### config.mk
export PLATFORM = asap7
export DESIGN_NAME = pin_target
export DESIGN_NICKNAME = d
export VERILOG_FILES = /design/src/rtl/pin_target.sv
export SDC_FILE = /design/constraint.sdc
export NUM_CORES = 1
export LEC_CHECK = 0
export ABC_AREA = 1
export BUFFER_PORTS_ARGS = -buffer_cell BUFx2_ASAP7_75t_R
export CORE_ASPECT_RATIO = 0.6
export CORE_MARGIN = 2
export CORE_UTILIZATION = 36
export CORNER = BC
export CTS_CLUSTER_SIZE = 25
export DETAILED_ROUTE_END_ITERATION = 12
export SYNTH_ARGS = -nofsm -noshare
export SYNTH_HDL_FRONTEND = slang
export SYNTH_SLANG_ARGS = --single-unit
export TNS_END_PERCENT = 100
### constraint.sdc
# times in ps, capacitances in fF
create_clock -name CLK -period 539 [get_ports CLK]
set_clock_uncertainty 10 [all_clocks]
set_input_delay 53.9 -clock CLK [delete_from_list [all_inputs] [get_ports CLK]]
set_output_delay 53.9 -clock CLK [all_outputs]
set_load 2 [all_outputs]
### src/rtl/pin_target.sv
`default_nettype none
// ============================================================================
//  Module      : pin_target (with uart_rx, uart_tx)
//  Description : Emulated PIN-check device. Receives a PIN_LEN-byte candidate
//                over UART, compares it against PIN_VALUE with a BYTE_DELAY
//                cycle cost per byte, and answers with a one-byte verdict:
//                0x01 granted, 0x00 denied, 0xEE locked out.
//                Optional macro PIN_TARGET_CONSTANT_TIME_EN removes the early
//                exit so the response latency no longer leaks the prefix.
//  Revision    : 1.0 - initial release
// ============================================================================

// 8N1 UART receiver: two-flop synchronised input, mid-bit sampling,
// one-cycle valid pulse when a frame with a good stop bit completes.
module uart_rx #(
    parameter int CLKS_PER_BIT = 16
) (
    input  logic       clk,
    input  logic       rst,
    input  logic       rx,
    output logic [7:0] data_out,
    output logic       valid
);
    localparam int CNT_W = (CLKS_PER_BIT > 2) ? $clog2(CLKS_PER_BIT) : 1;
    localparam logic [CNT_W-1:0] BIT_LAST  = CNT_W'(CLKS_PER_BIT - 1);
    localparam logic [CNT_W-1:0] HALF_LAST = CNT_W'(CLKS_PER_BIT / 2 - 1);

    typedef enum logic [1:0] {
        RX_IDLE  = 2'd0,
        RX_START = 2'd1,
        RX_DATA  = 2'd2,
        RX_STOP  = 2'd3
    } rx_state_t;

    rx_state_t        state_q, state_d;
    logic [CNT_W-1:0] cnt_q,   cnt_d;
    logic [2:0]       bit_q,   bit_d;
    logic [7:0]       shift_q, shift_d;
    logic [7:0]       data_q,  data_d;
    logic             valid_q, valid_d;
    logic [1:0]       sync_q,  sync_d;
    logic             rx_s;

    assign rx_s     = sync_q[1];
    assign data_out = data_q;
    assign valid    = valid_q;

    // Frame decoder: find start edge, verify start at mid-bit, shift data LSB first
    always_comb begin
        state_d = state_q;
        cnt_d   = cnt_q;
        bit_d   = bit_q;
        shift_d = shift_q;
        data_d  = data_q;
        valid_d = 1'b0;
        sync_d  = {sync_q[0], rx};
        case (state_q)
            RX_IDLE: begin
                if (!rx_s) begin
                    state_d = RX_START;
                    cnt_d   = '0;
                end
            end
            RX_START: begin
                if (cnt_q == HALF_LAST) begin
                    cnt_d   = '0;
                    bit_d   = '0;
                    // A start bit that is high again at mid-bit was a glitch
                    state_d = rx_s ? RX_IDLE : RX_DATA;
                end else begin
                    cnt_d = cnt_q + 1'b1;
                end
            end
            RX_DATA: begin
                if (cnt_q == BIT_LAST) begin
                    cnt_d   = '0;
                    shift_d = {rx_s, shift_q[7:1]};
                    if (bit_q == 3'd7) begin
                        state_d = RX_STOP;
                    end else begin
                        bit_d = bit_q + 1'b1;
                    end
                end else begin
                    cnt_d = cnt_q + 1'b1;
                end
            end
            RX_STOP: begin
                if (cnt_q == BIT_LAST) begin
                    cnt_d   = '0;
                    state_d = RX_IDLE;
                    if (rx_s) begin
                        valid_d = 1'b1;
                        data_d  = shift_q;
                    end
                end else begin
                    cnt_d = cnt_q + 1'b1;
                end
            end
            default: state_d = RX_IDLE;
        endcase
    end

    // Receiver registers
    always_ff @(posedge clk) begin
        if (rst) begin
            state_q <= RX_IDLE;
            cnt_q   <= '0;
            bit_q   <= '0;
            shift_q <= '0;
            data_q  <= '0;
            valid_q <= 1'b0;
            sync_q  <= 2'b11;
        end else begin
            state_q <= state_d;
            cnt_q   <= cnt_d;
            bit_q   <= bit_d;
            shift_q <= shift_d;
            data_q  <= data_d;
            valid_q <= valid_d;
            sync_q  <= sync_d;
        end
    end
endmodule

// 8N1 UART transmitter: rdy high while idle; en with rdy launches one frame.
module uart_tx #(
    parameter int CLKS_PER_BIT = 16
) (
    input  logic       clk,
    input  logic       rst,
    input  logic       en,
    input  logic [7:0] data_in,
    output logic       tx,
    output logic       rdy
);
    localparam int CNT_W = (CLKS_PER_BIT > 2) ? $clog2(CLKS_PER_BIT) : 1;
    localparam logic [CNT_W-1:0] BIT_LAST = CNT_W'(CLKS_PER_BIT - 1);

    typedef enum logic [1:0] {
        TX_IDLE  = 2'd0,
        TX_START = 2'd1,
        TX_DATA  = 2'd2,
        TX_STOP  = 2'd3
    } tx_state_t;

    tx_state_t        state_q, state_d;
    logic [CNT_W-1:0] cnt_q,   cnt_d;
    logic [2:0]       bit_q,   bit_d;
    logic [7:0]       shift_q, shift_d;
    logic             tx_q,    tx_d;

    assign tx  = tx_q;
    assign rdy = (state_q == TX_IDLE);

    // Frame sequencer: the line level for the next bit is registered at each boundary
    always_comb begin
        state_d = state_q;
        cnt_d   = cnt_q;
        bit_d   = bit_q;
        shift_d = shift_q;
        tx_d    = tx_q;
        case (state_q)
            TX_IDLE: begin
                tx_d = 1'b1;
                if (en) begin
                    shift_d = data_in;
                    cnt_d   = '0;
                    tx_d    = 1'b0;
                    state_d = TX_START;
                end
            end
            TX_START: begin
                if (cnt_q == BIT_LAST) begin
                    cnt_d   = '0;
                    bit_d   = '0;
                    tx_d    = shift_q[0];
                    state_d = TX_DATA;
                end else begin
                    cnt_d = cnt_q + 1'b1;
                end
            end
            TX_DATA: begin
                if (cnt_q == BIT_LAST) begin
                    cnt_d = '0;
                    if (bit_q == 3'd7) begin
                        tx_d    = 1'b1;
                        state_d = TX_STOP;
                    end else begin
                        bit_d   = bit_q + 1'b1;
                        shift_d = {1'b0, shift_q[7:1]};
                        tx_d    = shift_q[1];
                    end
                end else begin
                    cnt_d = cnt_q + 1'b1;
                end
            end
            TX_STOP: begin
                if (cnt_q == BIT_LAST) begin
                    cnt_d   = '0;
                    state_d = TX_IDLE;
                end else begin
                    cnt_d = cnt_q + 1'b1;
                end
            end
            default: state_d = TX_IDLE;
        endcase
    end

    // Transmitter registers
    always_ff @(posedge clk) begin
        if (rst) begin
            state_q <= TX_IDLE;
            cnt_q   <= '0;
            bit_q   <= '0;
            shift_q <= '0;
            tx_q    <= 1'b1;
        end else begin
            state_q <= state_d;
            cnt_q   <= cnt_d;
            bit_q   <= bit_d;
            shift_q <= shift_d;
            tx_q    <= tx_d;
        end
    end
endmodule

module pin_target #(
    parameter int                   PIN_LEN      = 16,
    parameter logic [8*PIN_LEN-1:0] PIN_VALUE    = 128'h3031_3233_3435_3637_3839_3031_3233_3435,
    parameter int                   BYTE_DELAY   = 1000,
    parameter int                   MAX_FAIL     = 3,
    parameter int                   CLKS_PER_BIT = 16
) (
    input  logic CLK,
    input  logic RESET,
    input  logic RX,
    output logic TX,
    output logic GRANTED,
    output logic LOCKED
);
    localparam int IDX_W  = (PIN_LEN > 1)    ? $clog2(PIN_LEN)    : 1;
    localparam int DLY_W  = (BYTE_DELAY > 1) ? $clog2(BYTE_DELAY) : 1;
    localparam int FAIL_W = $clog2(MAX_FAIL + 1);

    localparam logic [IDX_W-1:0]  IDX_LAST = IDX_W'(PIN_LEN - 1);
    localparam logic [DLY_W-1:0]  DLY_LAST = DLY_W'(BYTE_DELAY - 1);
    localparam logic [FAIL_W-1:0] FAIL_MAX = FAIL_W'(MAX_FAIL);

    localparam logic [7:0] VERDICT_DENY   = 8'h00;
    localparam logic [7:0] VERDICT_GRANT  = 8'h01;
    localparam logic [7:0] VERDICT_LOCKED = 8'hEE;

    typedef enum logic [1:0] {
        ST_RECV    = 2'd0,
        ST_COMPARE = 2'd1,
        ST_RESPOND = 2'd2
    } pin_state_t;

    pin_state_t           state_q,   state_d;
    logic [IDX_W-1:0]     idx_q,     idx_d;
    logic [DLY_W-1:0]     dly_q,     dly_d;
    logic [FAIL_W-1:0]    fail_cnt_q, fail_cnt_d;
    logic [8*PIN_LEN-1:0] cand_q,    cand_d;
    logic [7:0]           verdict_q, verdict_d;
    logic                 granted_q, granted_d;
    logic                 locked_q,  locked_d;
`ifdef PIN_TARGET_CONSTANT_TIME_EN
    logic                 mism_q,    mism_d;
`endif

    logic                 uart_rst;
    logic [7:0]           rx_data;
    logic                 rx_valid;
    logic                 tx_rdy;
    logic                 tx_en;
    logic [7:0]           tx_data;
    logic [7:0]           cand_byte;
    logic [7:0]           secret_byte;
    logic                 byte_mismatch;
    logic [FAIL_W-1:0]    fail_next;

    assign uart_rst = ~RESET;
    assign GRANTED  = granted_q;
    assign LOCKED   = locked_q;

    // The response byte leaves in the first RESPOND cycle the transmitter can take it
    assign tx_en   = (state_q == ST_RESPOND) && tx_rdy;
    assign tx_data = verdict_q;

    uart_rx #(
        .CLKS_PER_BIT (CLKS_PER_BIT)
    ) u_rx (
        .clk      (CLK),
        .rst      (uart_rst),
        .rx       (RX),
        .data_out (rx_data),
        .valid    (rx_valid)
    );

    uart_tx #(
        .CLKS_PER_BIT (CLKS_PER_BIT)
    ) u_tx (
        .clk     (CLK),
        .rst     (uart_rst),
        .en      (tx_en),
        .data_in (tx_data),
        .tx      (TX),
        .rdy     (tx_rdy)
    );

    // Byte idx of the candidate and of the secret; byte 0 sits in the top bits
    always_comb begin
        cand_byte     = cand_q[8*(PIN_LEN-1-int'(idx_q)) +: 8];
        secret_byte   = PIN_VALUE[8*(PIN_LEN-1-int'(idx_q)) +: 8];
        byte_mismatch = (cand_byte != secret_byte);
        fail_next     = (fail_cnt_q == FAIL_MAX) ? fail_cnt_q : fail_cnt_q + 1'b1;
    end

    // Receive / compare / respond sequencing
    always_comb begin
        state_d    = state_q;
        idx_d      = idx_q;
        dly_d      = dly_q;
        fail_cnt_d = fail_cnt_q;
        cand_d     = cand_q;
        verdict_d  = verdict_q;
        granted_d  = granted_q;
        locked_d   = locked_q;
`ifdef PIN_TARGET_CONSTANT_TIME_EN
        mism_d     = mism_q;
`endif
        case (state_q)
            ST_RECV: begin
                if (rx_valid) begin
                    cand_d[8*(PIN_LEN-1-int'(idx_q)) +: 8] = rx_data;
                    if (idx_q == IDX_LAST) begin
                        idx_d = '0;
                        dly_d = '0;
`ifdef PIN_TARGET_CONSTANT_TIME_EN
                        mism_d = 1'b0;
`endif
                        if (locked_q) begin
                            verdict_d = VERDICT_LOCKED;
                            state_d   = ST_RESPOND;
                        end else begin
                            state_d   = ST_COMPARE;
                        end
                    end else begin
                        idx_d = idx_q + 1'b1;
                    end
                end
            end
            ST_COMPARE: begin
                if (dly_q == DLY_LAST) begin
                    dly_d = '0;
`ifdef PIN_TARGET_CONSTANT_TIME_EN
                    // Walk every byte; the verdict only depends on the accumulated flag
                    if (idx_q == IDX_LAST) begin
                        verdict_d = (mism_q | byte_mismatch) ? VERDICT_DENY : VERDICT_GRANT;
                        idx_d     = '0;
                        state_d   = ST_RESPOND;
                    end else begin
                        mism_d = mism_q | byte_mismatch;
                        idx_d  = idx_q + 1'b1;
                    end
`else
                    // Early exit on the first differing byte: latency reveals the prefix
                    if (byte_mismatch) begin
                        verdict_d = VERDICT_DENY;
                        idx_d     = '0;
                        state_d   = ST_RESPOND;
                    end else if (idx_q == IDX_LAST) begin
                        verdict_d = VERDICT_GRANT;
                        idx_d     = '0;
                        state_d   = ST_RESPOND;
                    end else begin
                        idx_d = idx_q + 1'b1;
                    end
`endif
                end else begin
                    dly_d = dly_q + 1'b1;
                end
            end
            ST_RESPOND: begin
                if (tx_rdy) begin
                    if (verdict_q == VERDICT_GRANT) begin
                        granted_d = 1'b1;
                    end
                    if (verdict_q == VERDICT_DENY) begin
                        fail_cnt_d = fail_next;
                        if (fail_next == FAIL_MAX) begin
                            locked_d = 1'b1;
                        end
                    end
                    idx_d   = '0;
                    state_d = ST_RECV;
                end
            end
            default: state_d = ST_RECV;
        endcase
    end

    // Control registers with synchronous active-low reset
    always_ff @(posedge CLK) begin
        if (!RESET) begin
            state_q    <= ST_RECV;
            idx_q      <= '0;
            dly_q      <= '0;
            fail_cnt_q <= '0;
            cand_q     <= '0;
            verdict_q  <= '0;
            granted_q  <= 1'b0;
            locked_q   <= 1'b0;
`ifdef PIN_TARGET_CONSTANT_TIME_EN
            mism_q     <= 1'b0;
`endif
        end else begin
            state_q    <= state_d;
            idx_q      <= idx_d;
            dly_q      <= dly_d;
            fail_cnt_q <= fail_cnt_d;
            cand_q     <= cand_d;
            verdict_q  <= verdict_d;
            granted_q  <= granted_d;
            locked_q   <= locked_d;
`ifdef PIN_TARGET_CONSTANT_TIME_EN
            mism_q     <= mism_d;
`endif
        end
    end
endmodule
`default_nettype wire

### asap7_excerpts/config.mk
# Excerpt of asap7/config.mk
# The design's config.mk overrides what is set with ?=.
export DONT_USE_CELLS          = *x1p*_ASAP7* *xp*_ASAP7*
export DONT_USE_CELLS          += SDF* ICG*
export IO_PLACER_H             ?= M4
export IO_PLACER_V             ?= M5
export PLACE_DENSITY ?= 0.60
export MIN_ROUTING_LAYER       ?= M2
export MIN_CLK_ROUTING_LAYER   ?= M4
export MAX_ROUTING_LAYER       ?= M7
### asap7_excerpts/tech.lef
# Excerpt of asap7/lef/asap7_tech_1x_201209.lef
LAYER M2
  TYPE ROUTING ;
  DIRECTION HORIZONTAL ;
  WIDTH 0.018 ;
  PITCH 0.045 0.036 ;
END M2
LAYER M3
  TYPE ROUTING ;
  DIRECTION VERTICAL ;
  PITCH 0.036 ;
  WIDTH 0.018 ;
END M3
LAYER M4
  TYPE ROUTING ;
  DIRECTION HORIZONTAL ;
  PITCH 0.048 ;
  WIDTH 0.024 ;
END M4
LAYER M5
  TYPE ROUTING ;
  DIRECTION VERTICAL ;
  PITCH 0.048 ;
  WIDTH 0.024 ;
END M5
LAYER M6
  TYPE ROUTING ;
  DIRECTION HORIZONTAL ;
  PITCH 0.064 ;
  WIDTH 0.032 ;
END M6
LAYER M7
  TYPE ROUTING ;
  DIRECTION VERTICAL ;
  PITCH 0.064 ;
  WIDTH 0.032 ;
  TYPE ROUTING ;
  DIRECTION VERTICAL ;
END M7
# Excerpt of asap7/lef/asap7sc7p5t_28_R_1x_220121a.lef
SITE asap7sc7p5t
  CLASS CORE ;
  SIZE 0.054 BY 0.270 ;
END asap7sc7p5t
### asap7_excerpts/setRC.tcl
# Excerpt of asap7/setRC.tcl
# kohm/um and fF/um, for estimates until the routed wires are extracted.
set_layer_rc -layer M2 -resistance 4.62311E-02 -capacitance 1.84542E-01
set_layer_rc -layer M3 -resistance 3.63251E-02 -capacitance 1.53955E-01
set_layer_rc -layer M4 -resistance 2.03083E-02 -capacitance 1.89434E-01
set_layer_rc -layer M5 -resistance 1.93005E-02 -capacitance 1.71593E-01
set_layer_rc -layer M6 -resistance 1.18619E-02 -capacitance 1.76146E-01
set_layer_rc -layer M7 -resistance 1.25311E-02 -capacitance 1.47030E-01
set_wire_rc -signal -resistance 3.23151E-02 -capacitance 1.73323E-01
set_wire_rc -clock -resistance 5.13971E-02 -capacitance 1.44549E-01
### asap7_excerpts/cells.lib
/* Excerpt of the cell library that the flow read, with its values unchanged. Cells: for some kinds
   of gate, the type with the most instances after synthesis of run 1. It also covers part of the
   worst setup path after synthesis of run 1. Delay tables are given for some arcs of that path, cut
   to the rows and columns near its slews and loads. Of an arc's conditions, only those that set its
   delay on the path are kept. Units and nominal conditions, the same in each file, are given once.
   Everything else is left out. */
/* asap7/lib/NLDM/asap7sc7p5t_AO_RVT_FF_nldm_211120.lib.gz */
library (asap7sc7p5t_AO_RVT_FF_nldm_211120) {
  delay_model : table_lookup;
  capacitive_load_unit (1,ff);
  leakage_power_unit : "1pW";
  time_unit : "1ps";
  voltage_unit : "1V";
  nom_temperature : 0;
  nom_voltage : 0.77;
  operating_conditions (PVT_0P77V_0C) {
    process : 1;
    temperature : 0;
    voltage : 0.77;
  }
  lu_table_template (delay_template_7x7_x1) {
    variable_1 : input_net_transition;
    variable_2 : total_output_net_capacitance;
  }
  cell (AO21x1_ASAP7_75t_R) {
    area : 0.08748;
    leakage_power () {
      value : 82.0151;
    }
    pin (Y) {
      direction : output;
      function : "(A1 * A2) + (B)";
    }
    pin (A1) {
      direction : input;
      capacitance : 0.620008;
      rise_capacitance : 0.620008;
      fall_capacitance : 0.611597;
    }
    pin (A2) {
      direction : input;
      capacitance : 0.634173;
      rise_capacitance : 0.634173;
      fall_capacitance : 0.634001;
    }
    pin (B) {
      direction : input;
      capacitance : 0.634463;
      rise_capacitance : 0.626818;
      fall_capacitance : 0.634463;
    }
  }
  cell (AOI22x1_ASAP7_75t_R) {
    area : 0.1458;
    pin (Y) {
      direction : output;
      function : "(!A1 * !B1) + (!A1 * !B2) + (!A2 * !B1) + (!A2 * !B2)";
      timing () {
        related_pin : "A1";
        timing_sense : negative_unate;
        timing_type : combinational;
        when : "(A2 * !B1 * B2)";
        cell_rise (delay_template_7x7_x1) {
          index_1 ("10, 20, 40");
          index_2 ("0.72, 1.44");
          values ( \
            "10.4653, 12.3534", \
            "13.2401, 15.4422", \
            "17.2569, 20.0183" \
          );
        }
      }
    }
    pin (A1) {
      direction : input;
      capacitance : 1.19891;
      rise_capacitance : 1.19891;
      fall_capacitance : 1.18192;
    }
    pin (A2) {
      direction : input;
      capacitance : 1.33496;
      rise_capacitance : 1.33496;
      fall_capacitance : 1.33453;
    }
    pin (B1) {
      direction : input;
      capacitance : 1.10319;
      rise_capacitance : 1.10246;
      fall_capacitance : 1.10319;
    }
    pin (B2) {
      direction : input;
      capacitance : 1.24856;
      rise_capacitance : 1.23395;
      fall_capacitance : 1.24856;
    }
  }
}
/* asap7/lib/NLDM/asap7sc7p5t_INVBUF_RVT_FF_nldm_220122.lib.gz */
library (asap7sc7p5t_INVBUF_RVT_FF_nldm_211120) {
  lu_table_template (delay_template_7x7_x1) {
    variable_1 : input_net_transition;
    variable_2 : total_output_net_capacitance;
  }
  cell (INVx1_ASAP7_75t_R) {
    area : 0.04374;
    leakage_power () {
      value : 32.6162;
    }
    pin (Y) {
      direction : output;
      function : "!A";
      timing () {
        related_pin : "A";
        timing_sense : negative_unate;
        timing_type : combinational;
        cell_fall (delay_template_7x7_x1) {
          index_1 ("10, 20, 40, 80");
          index_2 ("5.76, 11.52, 23.04");
          values ( \
            "17.9746, 31.2557, 57.8164", \
            "21.2492, 34.4354, 61.0358", \
            "27.2499, 40.9069, 67.4718", \
            "35.6269, 53.035, 80.1167" \
          );
        }
      }
    }
    pin (A) {
      direction : input;
      capacitance : 0.683716;
      rise_capacitance : 0.683678;
      fall_capacitance : 0.683716;
    }
  }
}
/* asap7/lib/NLDM/asap7sc7p5t_OA_RVT_FF_nldm_211120.lib.gz */
library (asap7sc7p5t_OA_RVT_FF_nldm_211120) {
  lu_table_template (delay_template_7x7_x1) {
    variable_1 : input_net_transition;
    variable_2 : total_output_net_capacitance;
  }
  cell (OAI21x1_ASAP7_75t_R) {
    area : 0.11664;
    pin (Y) {
      direction : output;
      function : "(!A1 * !A2) + (!B)";
      timing () {
        related_pin : "A1";
        timing_sense : negative_unate;
        timing_type : combinational;
        cell_rise (delay_template_7x7_x1) {
          index_1 ("5, 10, 20, 40");
          index_2 ("1.44, 2.88, 5.76, 11.52");
          values ( \
            "9.54004, 13.247, 20.5936, 35.1885", \
            "11.0154, 14.7337, 22.0504, 36.7651", \
            "13.9745, 17.9575, 25.3339, 39.8842", \
            "18.0923, 23.2044, 31.831, 46.4458" \
          );
        }
      }
    }
    pin (A1) {
      direction : input;
      capacitance : 1.23921;
      rise_capacitance : 1.23921;
      fall_capacitance : 1.22492;
    }
    pin (A2) {
      direction : input;
      capacitance : 1.07892;
      rise_capacitance : 1.07761;
      fall_capacitance : 1.07892;
    }
    pin (B) {
      direction : input;
      capacitance : 1.37889;
      rise_capacitance : 1.37827;
      fall_capacitance : 1.37889;
    }
  }
}
/* asap7/lib/NLDM/asap7sc7p5t_SIMPLE_RVT_FF_nldm_211120.lib.gz */
library (asap7sc7p5t_SIMPLE_RVT_FF_nldm_250407) {
  lu_table_template (delay_template_7x7) {
    variable_1 : input_net_transition;
    variable_2 : total_output_net_capacitance;
  }
  cell (NAND2x2_ASAP7_75t_R) {
    area : 0.1458;
    pin (Y) {
      direction : output;
      function : "(!A) + (!B)";
      timing () {
        related_pin : "B";
        timing_sense : negative_unate;
        timing_type : combinational;
        cell_rise (delay_template_7x7) {
          index_1 ("40, 80");
          index_2 ("5.76, 11.52");
          values ( \
            "22.9483, 32.1045", \
            "30.8732, 42.9056" \
          );
        }
      }
    }
    pin (A) {
      direction : input;
      capacitance : 2.09909;
      rise_capacitance : 2.09909;
      fall_capacitance : 2.03619;
    }
    pin (B) {
      direction : input;
      capacitance : 2.22176;
      rise_capacitance : 2.21795;
      fall_capacitance : 2.22176;
    }
  }
  cell (NOR2x1_ASAP7_75t_R) {
    area : 0.08748;
    cell_leakage_power : 45.8729;
    leakage_power () {
      value : 45.8729;
    }
    pin (Y) {
      direction : output;
      function : "(!A * !B)";
    }
    pin (A) {
      direction : input;
      capacitance : 1.08944;
      rise_capacitance : 1.05275;
      fall_capacitance : 1.08944;
    }
    pin (B) {
      direction : input;
      capacitance : 1.10419;
      rise_capacitance : 1.10419;
      fall_capacitance : 1.10223;
    }
  }
  cell (XOR2x2_ASAP7_75t_R) {
    area : 0.16038;
    pin (Y) {
      direction : output;
      function : "(A * !B) + (!A * B)";
      timing () {
        related_pin : "A";
        timing_sense : non_unate;
        timing_type : combinational;
        cell_rise (delay_template_7x7) {
          index_1 ("10, 20");
          index_2 ("1.44, 2.88");
          values ( \
            "24.9618, 27.5928", \
            "27.5547, 30.1879" \
          );
        }
      }
    }
    pin (A) {
      direction : input;
      capacitance : 0.995826;
      rise_capacitance : 0.918719;
      fall_capacitance : 0.995826;
    }
    pin (B) {
      direction : input;
      capacitance : 1.08174;
      rise_capacitance : 1.08174;
      fall_capacitance : 1.0752;
    }
  }
}
/* asap7/lib/NLDM/asap7sc7p5t_SEQ_RVT_FF_nldm_220123.lib */
library (asap7sc7p5t_SEQ_RVT_FF_nldm_220123) {
  lu_table_template (delay_template_7x7) {
    variable_1 : input_net_transition;
    variable_2 : total_output_net_capacitance;
  }
  cell (DFFHQNx1_ASAP7_75t_R) {
    area : 0.2916;
    leakage_power () {
      value : 150.698;
    }
    pin (QN) {
      direction : output;
      function : "IQN";
      timing () {
        related_pin : "CLK";
        timing_sense : non_unate;
        timing_type : rising_edge;
        cell_fall (delay_template_7x7) {
          index_1 ("5, 10, 20");
          index_2 ("2.88, 5.76, 11.52, 23.04");
          values ( \
            "41.5655, 50.4255, 65.2031, 92.4605", \
            "43.095, 51.954, 66.7169, 93.9906", \
            "45.8049, 54.6668, 69.46, 96.7046" \
          );
        }
      }
    }
    pin (CLK) {
      direction : input;
      capacitance : 0.52201;
      rise_capacitance : 0.517449;
      fall_capacitance : 0.52201;
    }
    pin (D) {
      direction : input;
      capacitance : 0.62135;
      rise_capacitance : 0.62135;
      fall_capacitance : 0.619256;
    }
    ff (IQN,IQNN) {
      clocked_on : "CLK";
      next_state : "!D";
    }
  }
}
The excerpt's cells in the synthesized netlist of run 1

Instances and area:

| cell type        | count | area of all instances (um^2) |
|---|---|---|
| DFFHQNx1         | 196   | 57.154 |
| INVx1            | 182   | 7.961 |
| AO21x1           | 124   | 10.848 |
| NOR2x1           | 114   | 9.973 |
| OAI21x1          | 43    | 5.016 |
| AOI22x1          | 16    | 2.333 |
| NAND2x2          | 6     | 0.875 |
| XOR2x2           | 3     | 0.481 |
| other types (27) | 560   | 57.241 |
| total            | 1244  | 151.880 |

Slew, load and delay along the worst setup path after synthesis of run 1

No wires, ideal clock.

Kind: register to register
Clock arrival at the launching flip-flop: 0.0 ps

Arc by arc:

| cell type | pins      | edges        | input transition (ps) | fanout | load (fF) | cell delay (ps) | output arrival (ps) |
|---|---|---|---|---|---|---|---|
| DFFHQNx1  | CLK to QN | rise to fall | 0.0                   | 4      | 8.36      | 55.6            | 55.6 |
| NAND2x2   | B to Y    | fall to rise | 50.2                  | 8      | 8.00      | 28.8            | 84.4 |
| INVx1     | A to Y    | rise to fall | 35.6                  | 5      | 5.91      | 26.3            | 110.7 |
| AOI22x1   | A1 to Y   | fall to rise | 35.1                  | 1      | 1.09      | 17.6            | 128.3 |
| AOI21x1   | A2 to Y   | rise to fall | 20.6                  | 1      | 1.22      | 9.6             | 137.8 |
| OAI21x1   | A1 to Y   | fall to rise | 13.9                  | 2      | 3.63      | 17.9            | 155.8 |
| NAND2x2   | B to Y    | rise to fall | 27.4                  | 2      | 3.22      | 11.5            | 167.2 |
| XOR2x2    | A to Y    | fall to rise | 15.0                  | 1      | 2.22      | 27.7            | 194.9 |
| NAND2x2   | B to Y    | rise to fall | 11.4                  | 2      | 2.45      | 7.9             | 202.8 |
| OAI21x1   | A1 to Y   | fall to rise | 9.8                   | 4      | 4.99      | 20.1            | 222.8 |
| NAND2x1   | B to Y    | rise to fall | 34.6                  | 1      | 1.09      | 10.2            | 233.0 |
| AOI21x1   | A2 to Y   | fall to rise | 13.5                  | 1      | 0.62      | 9.1             | 242.1 |

Arrival: 242.1 ps
Data required time: 513.7 ps
Path slack: 271.6 ps

==> run_results.csv, run 1 <==
group,metric,value,unit
run_status,status,"completed",
run,cap_violations,0,
sta,fmax,2.52,GHz
setup_path,regToRegSetupSlack,142,ps
synthesis,ys_seq_elements,196,
sta,drv_slew,0,
pwr,p_per_area,7660,mW/mm^2
place,pre_cts_slack,152,ps
drt,routed_wl,3630,microns
drt,ant_nets,0,
sta,tns,0,ps
sta,period_minus_slack,397,ps
setup_path,worstSetupEndpointType,"flip-flop",
synthesis,synth-main-ff-cell,"DFFHQNx1",
drt,num_vias,10800,
setup_path,r2r-start,"idx_q[0]",
synthesis,ys_warn_count,1,
setup_path,reg2reg_to,"idx_q[3]",
synthesis,syn-num-nets,1247,
cells_and_area,nets,1215,
cts,clock_path_buffers,2,
die,rows,58,
sta,setup_viol,0,
grt,grt_usage,7.17,%
synthesis,async_flop_share,0,%
cts,cts_tree,"done",
grt,grt_pass1_wl,5380,microns
setup_path,cp_slowest_stage_delay,77,ps
cells_and_area,syn_to_final_growth,5.71,%
setup_path,cp_slowest_cell,"DFFHQNx2",
sta,rsz0062_at_grt,"no",
cells_and_area,drive_gt1_share,22.4,%
sta,worst_pin_slew,200,ps
pwr,peakVddDrop,3.66,mV
setup_path,reg2reg_depth,11,
sta,final.setup.worst_slack,142,ps
grt,grt_overflow,0,
die,die_y,19.9,microns
cts,clk_latency,66,ps
synthesis,synth_cell_types,35,
pwr,clkPwrFrac,49.1,%
cts,cts_htree_levels,4,
setup_path,critPathLaunchType,"flip-flop",
sta,timing.slew.headroom,37.4,%
pwr,finalPower,1230,uW
pwr,netSwitchingPower,315,uW
pwr,switching_share,25.6,%
die,die_w,30.5,microns
drt,drc,0,
grt,grt_max_degree,77,
cts,clk_pin_slew,13,ps
setup_path,critPathRequiredTime,575,ps
setup_path,cp-endpoint,"idx_q[3]",
die,core,414,sq um
synthesis,avgSynthCellArea,0.122,sq um
pwr,p_comb_share,5.3,%
synthesis,synth_area,152,sq um
pwr,p_leak,0.107,uW
setup_path,crit_path_cell_trace,"INVx2 > NOR2x2 > AOI22x1 > AOI21x1 > OAI21x1 > NAND2x2 > XOR2x2 > NAND2x2 > OAI21x1 > NAND3x1 > AOI21x1",
setup_path,crit_arrival,434,ps
die,initial_utilization,36.7,%
die,die_area,608,sq um
pwr,seqPwrFrac,45.6,%
cts,cts.sinks,196,
drt,vias_per_cell,7.91,
cts,cts_made_buffers,17,
place,dp_hpwl,2630,microns
drt,firstDrtPassIters,4,
sta,post-route-period-util,73.7,%
cells_and_area,diodes,0,
die,ios,6,
sta,hold_slack,4.27,ps
sta,hold_viol_final,0,
setup_path,path_max_fanout,24,
drt,routedWlPerCell,2.65,microns
setup_path,path_class,"flip-flop to flip-flop",
setup_path,critPathLaunch,"idx_q[0]",
place,gp_congestion,0.607,
synthesis,seq_area_frac_synth,37.6,%
place,io_buffers,5,
synthesis,syn_inst,1244,
drt,drt-initial-drc-count,265,
cts,cts-root-buf,"BUFx8",
cells_and_area,utilization,38.7,%
hold_path,hold_path.class,"input pin to flip-flop",
grt,grt_pass1_vias,9078,
pwr,internal_power,914,uW
cts,post-cts-setup-buffers,0,
-- area by class of cell --
type                            instances  area, sq um
Clock buffer                           20         5.89
Clock inverter                         12         2.73
Fill cell                            1949          254
Inverter                              190         8.43
Multi-Input combinational cell        793         80.9
Sequential cell                       196         57.2
Tap cell                              146         4.26
Timing Repair Buffer                   14         1.20
-- layout by cell type (no fill, tap or decap), types with 39 or more instances in the layout --
cell        n
INVx1     182
AND2x2     39
AOI21x1    57
NOR2x1    114
AO21x1    124
OA211x2   105
OAI21x1    43
OA21x2     57
NAND2x1    99
DFFHQNx1  195
AND3x1     71
-- power groups by stage --
| stage | combinational [uW] | sequential, uW | clock [uW] |
|---|---|---|---|
| 6_report | 65.7 | 560 | 604 |
| 5_1_grt | 68.8 | 560 | 624 |
| 4_1_cts | 65.4 | 561 | 608 |
| 3_5_place_dp | 65.1 | 579 | 0 |
| 3_3_place_gp | 64.9 | 579 | 0 |
| 2_1_floorplan | 64.4 | 577 | 0 |
-- cells by family (layout without fill, tap and decap cells) --
group	Yosys count	count (layout)	synth area share, %
buffers and inverters	255	236	9.11
AOI/OAI and AO/OA	420	420	30.0
xor gates and xnor gates	3	3	0.317
and+or+nand+nor	369	369	22.9
DFF	196	196	37.6
adders and majority gates	1	1	0.0864
-- cell usage after synthesis, drive strengths merged, types with 22 or more instances --
library cell / count / share of area, %
DFFHQN: 196 / 38
INV: 190 / 5.5
AO21: 125 / 7.2
NOR2: 118 / 7.0
NAND2: 105 / 6.3
OA211: 105 / 8.1
AND3: 71 / 4.1
BUF: 65 / 3.6
AOI21: 57 / 4.4
OA21: 57 / 3.8
OAI21: 43 / 3.3
AND2: 39 / 2.2
NAND3: 22 / 2.3
-- registers in the layout, summed over array words and instances, names as in the netlist, 2 cells and up --
signal	flops
u_rx.cnt_q	4
tx_data	2
u_rx.data_out	8
u_rx.sync_q	2
u_tx.state_q	2
u_rx.shift_q	8
idx_q	4
u_rx.bit_q	3
dly_q	10
u_tx.shift_q	8
u_rx.state_q	2
cand_q	128
state_q	2
u_tx.bit_q	3
fail_cnt_q	2
u_tx.cnt_q	4
-- metal layers --
layer	vias up	wire length (microns)	global-route usage, %
M1	4102	-	-
M2	6009	1770	20.6
M3	687	1350	10.6
M4	38	475	3.24
M5	2	32	0.990
M6	0	0	0
M7	-	0	0
-- worst max-delay path: cells and delay by family (launching register included) --
kind            cells  cell delay [ps]
simple gates        4               94
compound gates      5               92
flops               1               77
buf+inv             1               64
xor+xnor            1               28
-- worst min-delay path by stage --
| stage | from | cells after the start | to |
|---|---|---|---|
| floorplan | u_rx.sync_q[0] | 1 | u_rx.sync_q[1] |
| global placement | u_rx.sync_q[0] | 1 | u_rx.sync_q[1] |
| detailed placement | u_rx.sync_q[0] | 1 | u_rx.sync_q[1] |
| CTS | RX | 3 | u_rx.sync_q[0] |
| global route | RX | 3 | u_rx.sync_q[0] |
| finish | RX | 3 | u_rx.sync_q[0] |
-- stage by stage --
step                      instance area, sq um  instances
after floorplan                            152       1244
after global placement                     152       1338
after detailed placement                   152       1338
after CTS                                  161       1371
after global routing                       161       1371
final                                      161       1371
-- timing repair --
action                    in CTS  in global routing
hold endpoints to repair       1                  0
hold buffers                   1                  0
resized for setup              0                  0
(Power assumes the default switching activity.)
==> run 2, diff against run 1 <==
--- a/config.mk
+++ b/config.mk
@@ -5,7 +5,7 @@
 export SDC_FILE = /design/constraint.sdc
 export NUM_CORES = 1
 export LEC_CHECK = 0
-export ABC_AREA = 1
+export ABC_AREA = 0
 export BUFFER_PORTS_ARGS = -buffer_cell BUFx2_ASAP7_75t_R
 export CORE_ASPECT_RATIO = 0.6
 export CORE_MARGIN = 2
==> constraint.sdc (replaced) <==
# times in ps, capacitances in fF
create_clock -name CLK -period 360 [get_ports CLK]
set_clock_uncertainty 10 [all_clocks]
set_input_delay 36 -clock CLK [delete_from_list [all_inputs] [get_ports CLK]]
set_output_delay 36 -clock CLK [all_outputs]
set_load 2 [all_outputs]
==> run 2 against run 1 <==
Effect of this change:
- clock power increased by 44%
- cell count decreased by 7.1%
- first-iteration DRC count increased by 46%
- via count decreased by 3.9%
- register-to-register slack got worse by 110 ps
- critical path type unchanged
- largest power group unchanged
==> run_results.csv, run 2 <==
group,metric,value,unit
cells_and_area,top_register,"cand_q",
die,ios,6,
run,cap_violations,0,
pwr,seqPwrFrac,48.0,%
setup_path,regToRegSetupSlack,30,ps
place,dp_hpwl,2340,microns
sta,worst_pin_slew,119,ps
grt,grt_pass1_wl,5020,microns
place,gp_congestion,0.575,
cts,cts_made_buffers,17,
place,io_buffers,5,
pwr,peakVddDrop,4.98,mV
cells_and_area,layout_commonest_cell,"DFFHQNx1",
setup_path,path_max_fanout,53,
cts,clk_pin_slew,12,ps
setup_path,critPathLaunchType,"flip-flop",
drt,drc,0,
pwr,internal_power,1360,uW
synthesis,seq_area_frac_synth,38.9,%
cells_and_area,reg_top3,"cand_q (128), dly_q (10)",
cts,ctsResizeCount,0,
die,rows,57,
synthesis,synth_cell_types,42,
drt,routed_wl,3390,microns
cells_and_area,drive_gt1_share,31.7,%
synthesis,async_flop_share,0,%
cts,cts-root-buf,"BUFx8",
pwr,p_per_area,11200,mW/mm^2
drt,vias_per_cell,8.17,
pwr,switching_share,21.0,%
run_status,status,"completed",
synthesis,synth_commonest_cells,"DFFHQNx1, NAND2x1, OA211x2",
synthesis,synth-main-ff-cell,"DFFHQNx1",
die,die_w,30.1,microns
pwr,p_comb_share,1.3,%
sta,setup_viol,0,
synthesis,synthTopCellsByArea,"DFFHQNx1, OA211x2, NAND2x1, NOR2x1, OA21x2",
grt,grt_overflow,0,
sta,timing.slew.headroom,62.7,%
pwr,p_leak,0.107,uW
cts,cts.sinks,196,
synthesis,avgSynthCellArea,0.126,sq um
pwr,netSwitchingPower,361,uW
cts,clock_path_buffers,2,
cells_and_area,diodes,0,
cells_and_area,largest_register_ffs,128,
hold_path,hold_path.class,"input pin to flip-flop",
cells_and_area,final_cell_mix,"DFFHQNx1, NAND2x1, OA211x2",
sta,hold_viol_final,0,
die,initial_utilization,36.7,%
die,die_area,591,sq um
cells_and_area,nets,1123,
drt,firstDrtPassIters,4,
drt,ant_nets,0,
synthesis,ys_warn_count,1,
drt,drt-initial-drc-count,388,
sta,tns,0,ps
setup_path,path_class,"flip-flop to flip-flop",
cts,cts_htree_levels,4,
grt,grt_usage,6.79,%
synthesis,yosysMostFrequentCell,"DFFHQNx1",
synthesis,synth.top_cell.area_share,38.9,%
synthesis,syn-num-nets,1170,
sta,fmax,3.03,GHz
sta,drv_slew,0,
die,die_y,19.7,microns
grt,grt_max_degree,54,
cells_and_area,utilization,38.3,%
pwr,clkPwrFrac,50.7,%
setup_path,worstSetupEndpointType,"flip-flop",
drt,routedWlPerCell,2.66,microns
synthesis,synth_area,147,sq um
sta,post-route-period-util,91.6,%
drt,num_vias,10400,
cts,post-cts-setup-buffers,0,
setup_path,crit_arrival,375,ps
cells_and_area,syn_to_final_growth,4.44,%
die,core,401,sq um
synthesis,yosysTopAreaCell,"DFFHQNx1",
sta,period_minus_slack,330,ps
synthesis,ys_seq_elements,196,
setup_path,critPathRequiredTime,405,ps
sta,rsz0062_at_grt,"no",
grt,grt_pass1_vias,8563,
synthesis,syn_inst,1167,
cts,cts_tree,"done",
cts,clk_latency,64,ps
-- run 2: cell types whose count changed in the layout (fill, tap and decap cells not counted), moves of 15 or more --
cell,delta
NOR2x1,-26
NAND2x1,+44
AO21x1,-78
OR3x1,+54
OAI21x1,-26
INVx1,-92
OA211x2,+29
NAND3x1,-20
OR2x2,+17
AND2x2,+15
AOI21x1,-38
-- run 2: worst max-delay path, stage by stage, from the launching register on --
cell,delay (ps)
DFFHQNx2,52
BUFx6f,29
BUFx6f,35
AND2x2,19
OR3x1,22
AND2x2,15
AO22x1,19
OA211x2,25
OA211x2,24
AO21x2,22
OA211x2,23
-- run 2: final cells by class --
type	instances	area (sq um)
Clock buffer	26	6.71
Clock inverter	4	0.394
Fill cell	1899	247
Inverter	92	4.05
Multi-Input combinational cell	786	78.6
Sequential cell	196	57.2
Tap cell	143	4.17
Timing Repair Buffer	27	2.54
-- run 2: final timing paths --
check / start / endpoint / cells after the start
setup reg to reg: idx_q[1] / idx_q[2] / 10
setup / recovery: idx_q[1] / idx_q[2] / 10
hold reg to reg: u_rx.sync_q[0] / u_rx.sync_q[1] / 1
hold / removal: RX / u_rx.sync_q[0] / 5
-- run 2: stage by stage --
step / total power (uW) / hold WS, ps / area [sq um] / std cells / setup WS [ps]
3_5_place_dp: 873 / 20.8 / 146 / 1241 / 46.8
5_1_grt: 1750 / 12.1 / 154 / 1274 / 29.1
2_1_floorplan: 870 / 20.4 / 147 / 1167 / 80.7
3_3_place_gp: 872 / 20.8 / 146 / 1241 / 50.2
6_report: 1720 / 14.3 / 154 / 1274 / 30.2
4_1_cts: 1720 / 11.9 / 154 / 1274 / 48.6
-- run 2: what timing repair did --
action | 4_1_cts | 5_1_grt
hold buffers | 3 | 0
endpoints found under the hold margin | 1 | 0
setup endpoints to repair | 0 | 0
-- run 2: logic make-up (layout without fill, tap and decap cells) --
| family | after synthesis | in the layout | share of synthesized area [%] |
|---|---|---|---|
| AND/OR/NAND/NOR | 461 | 461 | 28.1 |
| buffers and inverters | 185 | 149 | 7.71 |
| AO/OA/AOI/OAI | 317 | 317 | 24.5 |
| XOR/XNOR | 7 | 7 | 0.763 |
| flip-flops | 196 | 196 | 38.9 |
| adder cells (fa/ha/maj) | 1 | 1 | 0.0892 |
-- run 2: power groups by stage --
stage	clock (uW)	sequential [uW]	combinational [uW]
final	872	825	22.5
after global routing	902	824	23.9
after CTS	876	826	22.8
after detailed placement	0	850	22.1
after global placement	0	850	22.0
after floorplan	0	850	20.7
-- run 2: routing by layer --
layer | part of all wire (%) | track usage (%) | routed length, microns
M5 | 0.68 | 0.715 | 23
M7 | 0 | 0 | 0
M3 | 38 | 10.1 | 1290
M4 | 12 | 2.82 | 396
M6 | 0.059 | 0 | 2
M2 | 49 | 19.9 | 1670
==> run 3, diff against run 2 <==
--- a/config.mk
+++ b/config.mk
@@ -9,10 +9,11 @@
 export BUFFER_PORTS_ARGS = -buffer_cell BUFx2_ASAP7_75t_R
 export CORE_ASPECT_RATIO = 0.6
 export CORE_MARGIN = 2
-export CORE_UTILIZATION = 36
+export CORE_UTILIZATION = 57
 export CORNER = BC
 export CTS_CLUSTER_SIZE = 25
 export DETAILED_ROUTE_END_ITERATION = 12
+export PLACE_DENSITY = 0.78
 export SYNTH_ARGS = -nofsm -noshare
 export SYNTH_HDL_FRONTEND = slang
 export SYNTH_SLANG_ARGS = --single-unit
==> run 3 against run 2 <==
Effect of this change:
- cell area shrank 2.2%
- sequential cell count is the same
- wire length shrank 7.4%
- hold slack lost 8.2 ps
- via count grew 0.23%
- global-route usage grew 2.4 points
- register-to-register slack gained 17 ps
- sequential power is essentially flat
- first-iteration DRC count grew 4.6%
- critical path type unchanged
==> run_results.csv, run 3 (synthesis gave the netlist of run 2 again) <==
group,metric,value,unit
sta,hold_slack,6.19,ps
grt,grt_pass1_wl,4750,microns
cells_and_area,layout_commonest_cell,"DFFHQNx1",
sta,timing.slew.headroom,51.9,%
cells_and_area,top_register,"cand_q",
cells_and_area,largest_register_ffs,128,
setup_path,crit_arrival,366,ps
cells_and_area,syn_to_final_growth,2.12,%
grt,grt_usage,9.23,%
place,io_buffers,5,
run_status,status,"completed",
hold_path,hold_path.class,"input pin to flip-flop",
hold_path,min_from,"RESET",
drt,firstDrtPassIters,4,
setup_path,critPathLaunchType,"flip-flop",
pwr,finalPower,1540,uW
cts,cts_htree_levels,4,
die,rows,45,
grt,grt_pass1_vias,8616,
run,cap_violations,0,
sta,rsz0062_at_grt,"no",
drt,wl_m3,1260,microns
pwr,peakVddDrop,5.39,mV
cts,clock_path_buffers,2,
setup_path,regToRegSetupSlack,47,ps
place,dp_hpwl,2150,microns
cells_and_area,diodes,0,
die,core,251,sq um
drt,ant_nets,0,
place,gp_congestion,0.624,
setup_path,path_class,"flip-flop to flip-flop",
cts,clk_pin_slew,14,ps
place,dpl_cell_area,145,sq um
setup_path,reg2reg_to,"idx_q[3]",
drt,routed_wl,3140,microns
place,pre_cts_slack,45.0,ps
drt,m2_length,1360,microns
cells_and_area,multi_input_area,78.6,sq um
sta,setup_viol,0,
sta,worst_pin_slew,154,ps
drt,drt-initial-drc-count,406,
die,die_area,407,sq um
die,initial_utilization,58.5,%
cells_and_area,final_design_area_no_fill,150,sq um
grt,grt_overflow,0,
cells_and_area,nets,1122,
sta,fmax,3.20,GHz
drt,vias_per_cell,8.55,
cells_and_area,drive_gt1_share,31.6,%
drt,num_vias,10400,
hold_path,hold_path_depth,2,
cts,cts-root-buf,"BUFx4",
grt,grt_max_degree,73,
setup_path,worstSetupEndpointType,"flip-flop",
sta,tns,0,ps
cells_and_area,seqCellArea,57.2,sq um
pwr,p_leak,0.105,uW
setup_path,reg2reg_depth,9,
cts,cts_made_buffers,17,
die,die_w,24.7,microns
cts,post-cts-setup-buffers,0,
cts,clk_latency,66,ps
cts,cts.sinks,196,
sta,post-route-period-util,86.9,%
sta,period_minus_slack,313,ps
sta,drv_slew,0,
sta,final.setup.worst_slack,47.3,ps
setup_path,critPathRequiredTime,413,ps
drt,drc,0,
drt,dr_wl_m4,474,microns
setup_path,r2r-start,"idx_q[1]",
die,die_y,16.4,microns
setup_path,path_max_fanout,32,
cts,cts_tree,"done",
drt,routedWlPerCell,2.57,microns
sta,hold_viol_final,0,
drt,top_layer_used,"M6",
cells_and_area,fillers,1268,
die,ios,6,
pwr,p_per_area,10200,mW/mm^2
cells_and_area,final_cell_mix,"DFFHQNx1, NAND2x1, OA211x2",
hold_path,worstHoldEndpoint,"u_tx.bit_q[0]",
cells_and_area,reg_top3,"cand_q (128), dly_q (10)",
-- run 3: changes by cell type in the layout (fill, tap and decap cells not counted), sizes merged --
cell,change
BUF,-2
INV,+1
-- run 3: how the worst max path moves through the flow --
stage | startpoint | endpoint | slack, ps | depth (start not counted)
6_report | idx_q[1] | idx_q[3] | 47 | 9
5_1_grt | idx_q[1] | idx_q[2] | 41 | 9
2_1_floorplan | idx_q[0] | dly_q[7] | 81 | 8
3_5_place_dp | idx_q[1] | idx_q[2] | 45 | 9
4_1_cts | idx_q[1] | idx_q[3] | 51 | 9
3_3_place_gp | idx_q[1] | idx_q[2] | 46 | 9
-- run 3: per-stage QoR --
step | instances | util [%]
2_1_floorplan | 1167 | -
3_3_place_gp | 1187 | 57.5
3_5_place_dp | 1187 | 57.5
4_1_cts | 1220 | 59.8
5_1_grt | 1220 | 59.8
6_report | 1220 | 59.8
-- run 3: critical path, stage by stage (launching register included) --
cell and delay [ps]:
DFFHQNx2 67, BUFx6f 31, NAND2x2 25, OAI21x1 9
AO221x1 28, AND5x1 21, OR5x1 36, OA211x2 31
AO21x2 22, OA211x2 23
-- run 3: timing repair --
| item | 4_1_cts | 5_1_grt |
|---|---|---|
| hold buffers | 3 | 0 |
| endpoints found under the hold margin | 1 | 0 |
| setup endpoints to repair | 0 | 0 |
| resized for setup | 0 | 0 |
-- run 3: power by group --
group | internal [uW] | total, uW | switching [uW] | leakage [uW]
Clock | 390 | 693 | 303 | 0.00499
Sequential | 821 | 823 | 1.58 | 0.0323
Combinational | 6.30 | 22.1 | 15.7 | 0.0679
-- run 3: layer usage --
metal / vias to the layer above / global-route usage [%]
M2: 5657 / 25.6
M1: 3920 / -
M4: 37 / 3.33
M5: 4 / 1.59
M3: 816 / 14.6
M7: - / 0
M6: 0 / 0.224
-- run 3: final cells by class --
class	instances	area share, %
clock buffers	25	3.31
clock inverters	5	0.272
inverters	92	2.70
multi-input cells	786	52.3
flip-flops and latches	196	38.1
well taps	90	1.75
repair buffers	26	1.59
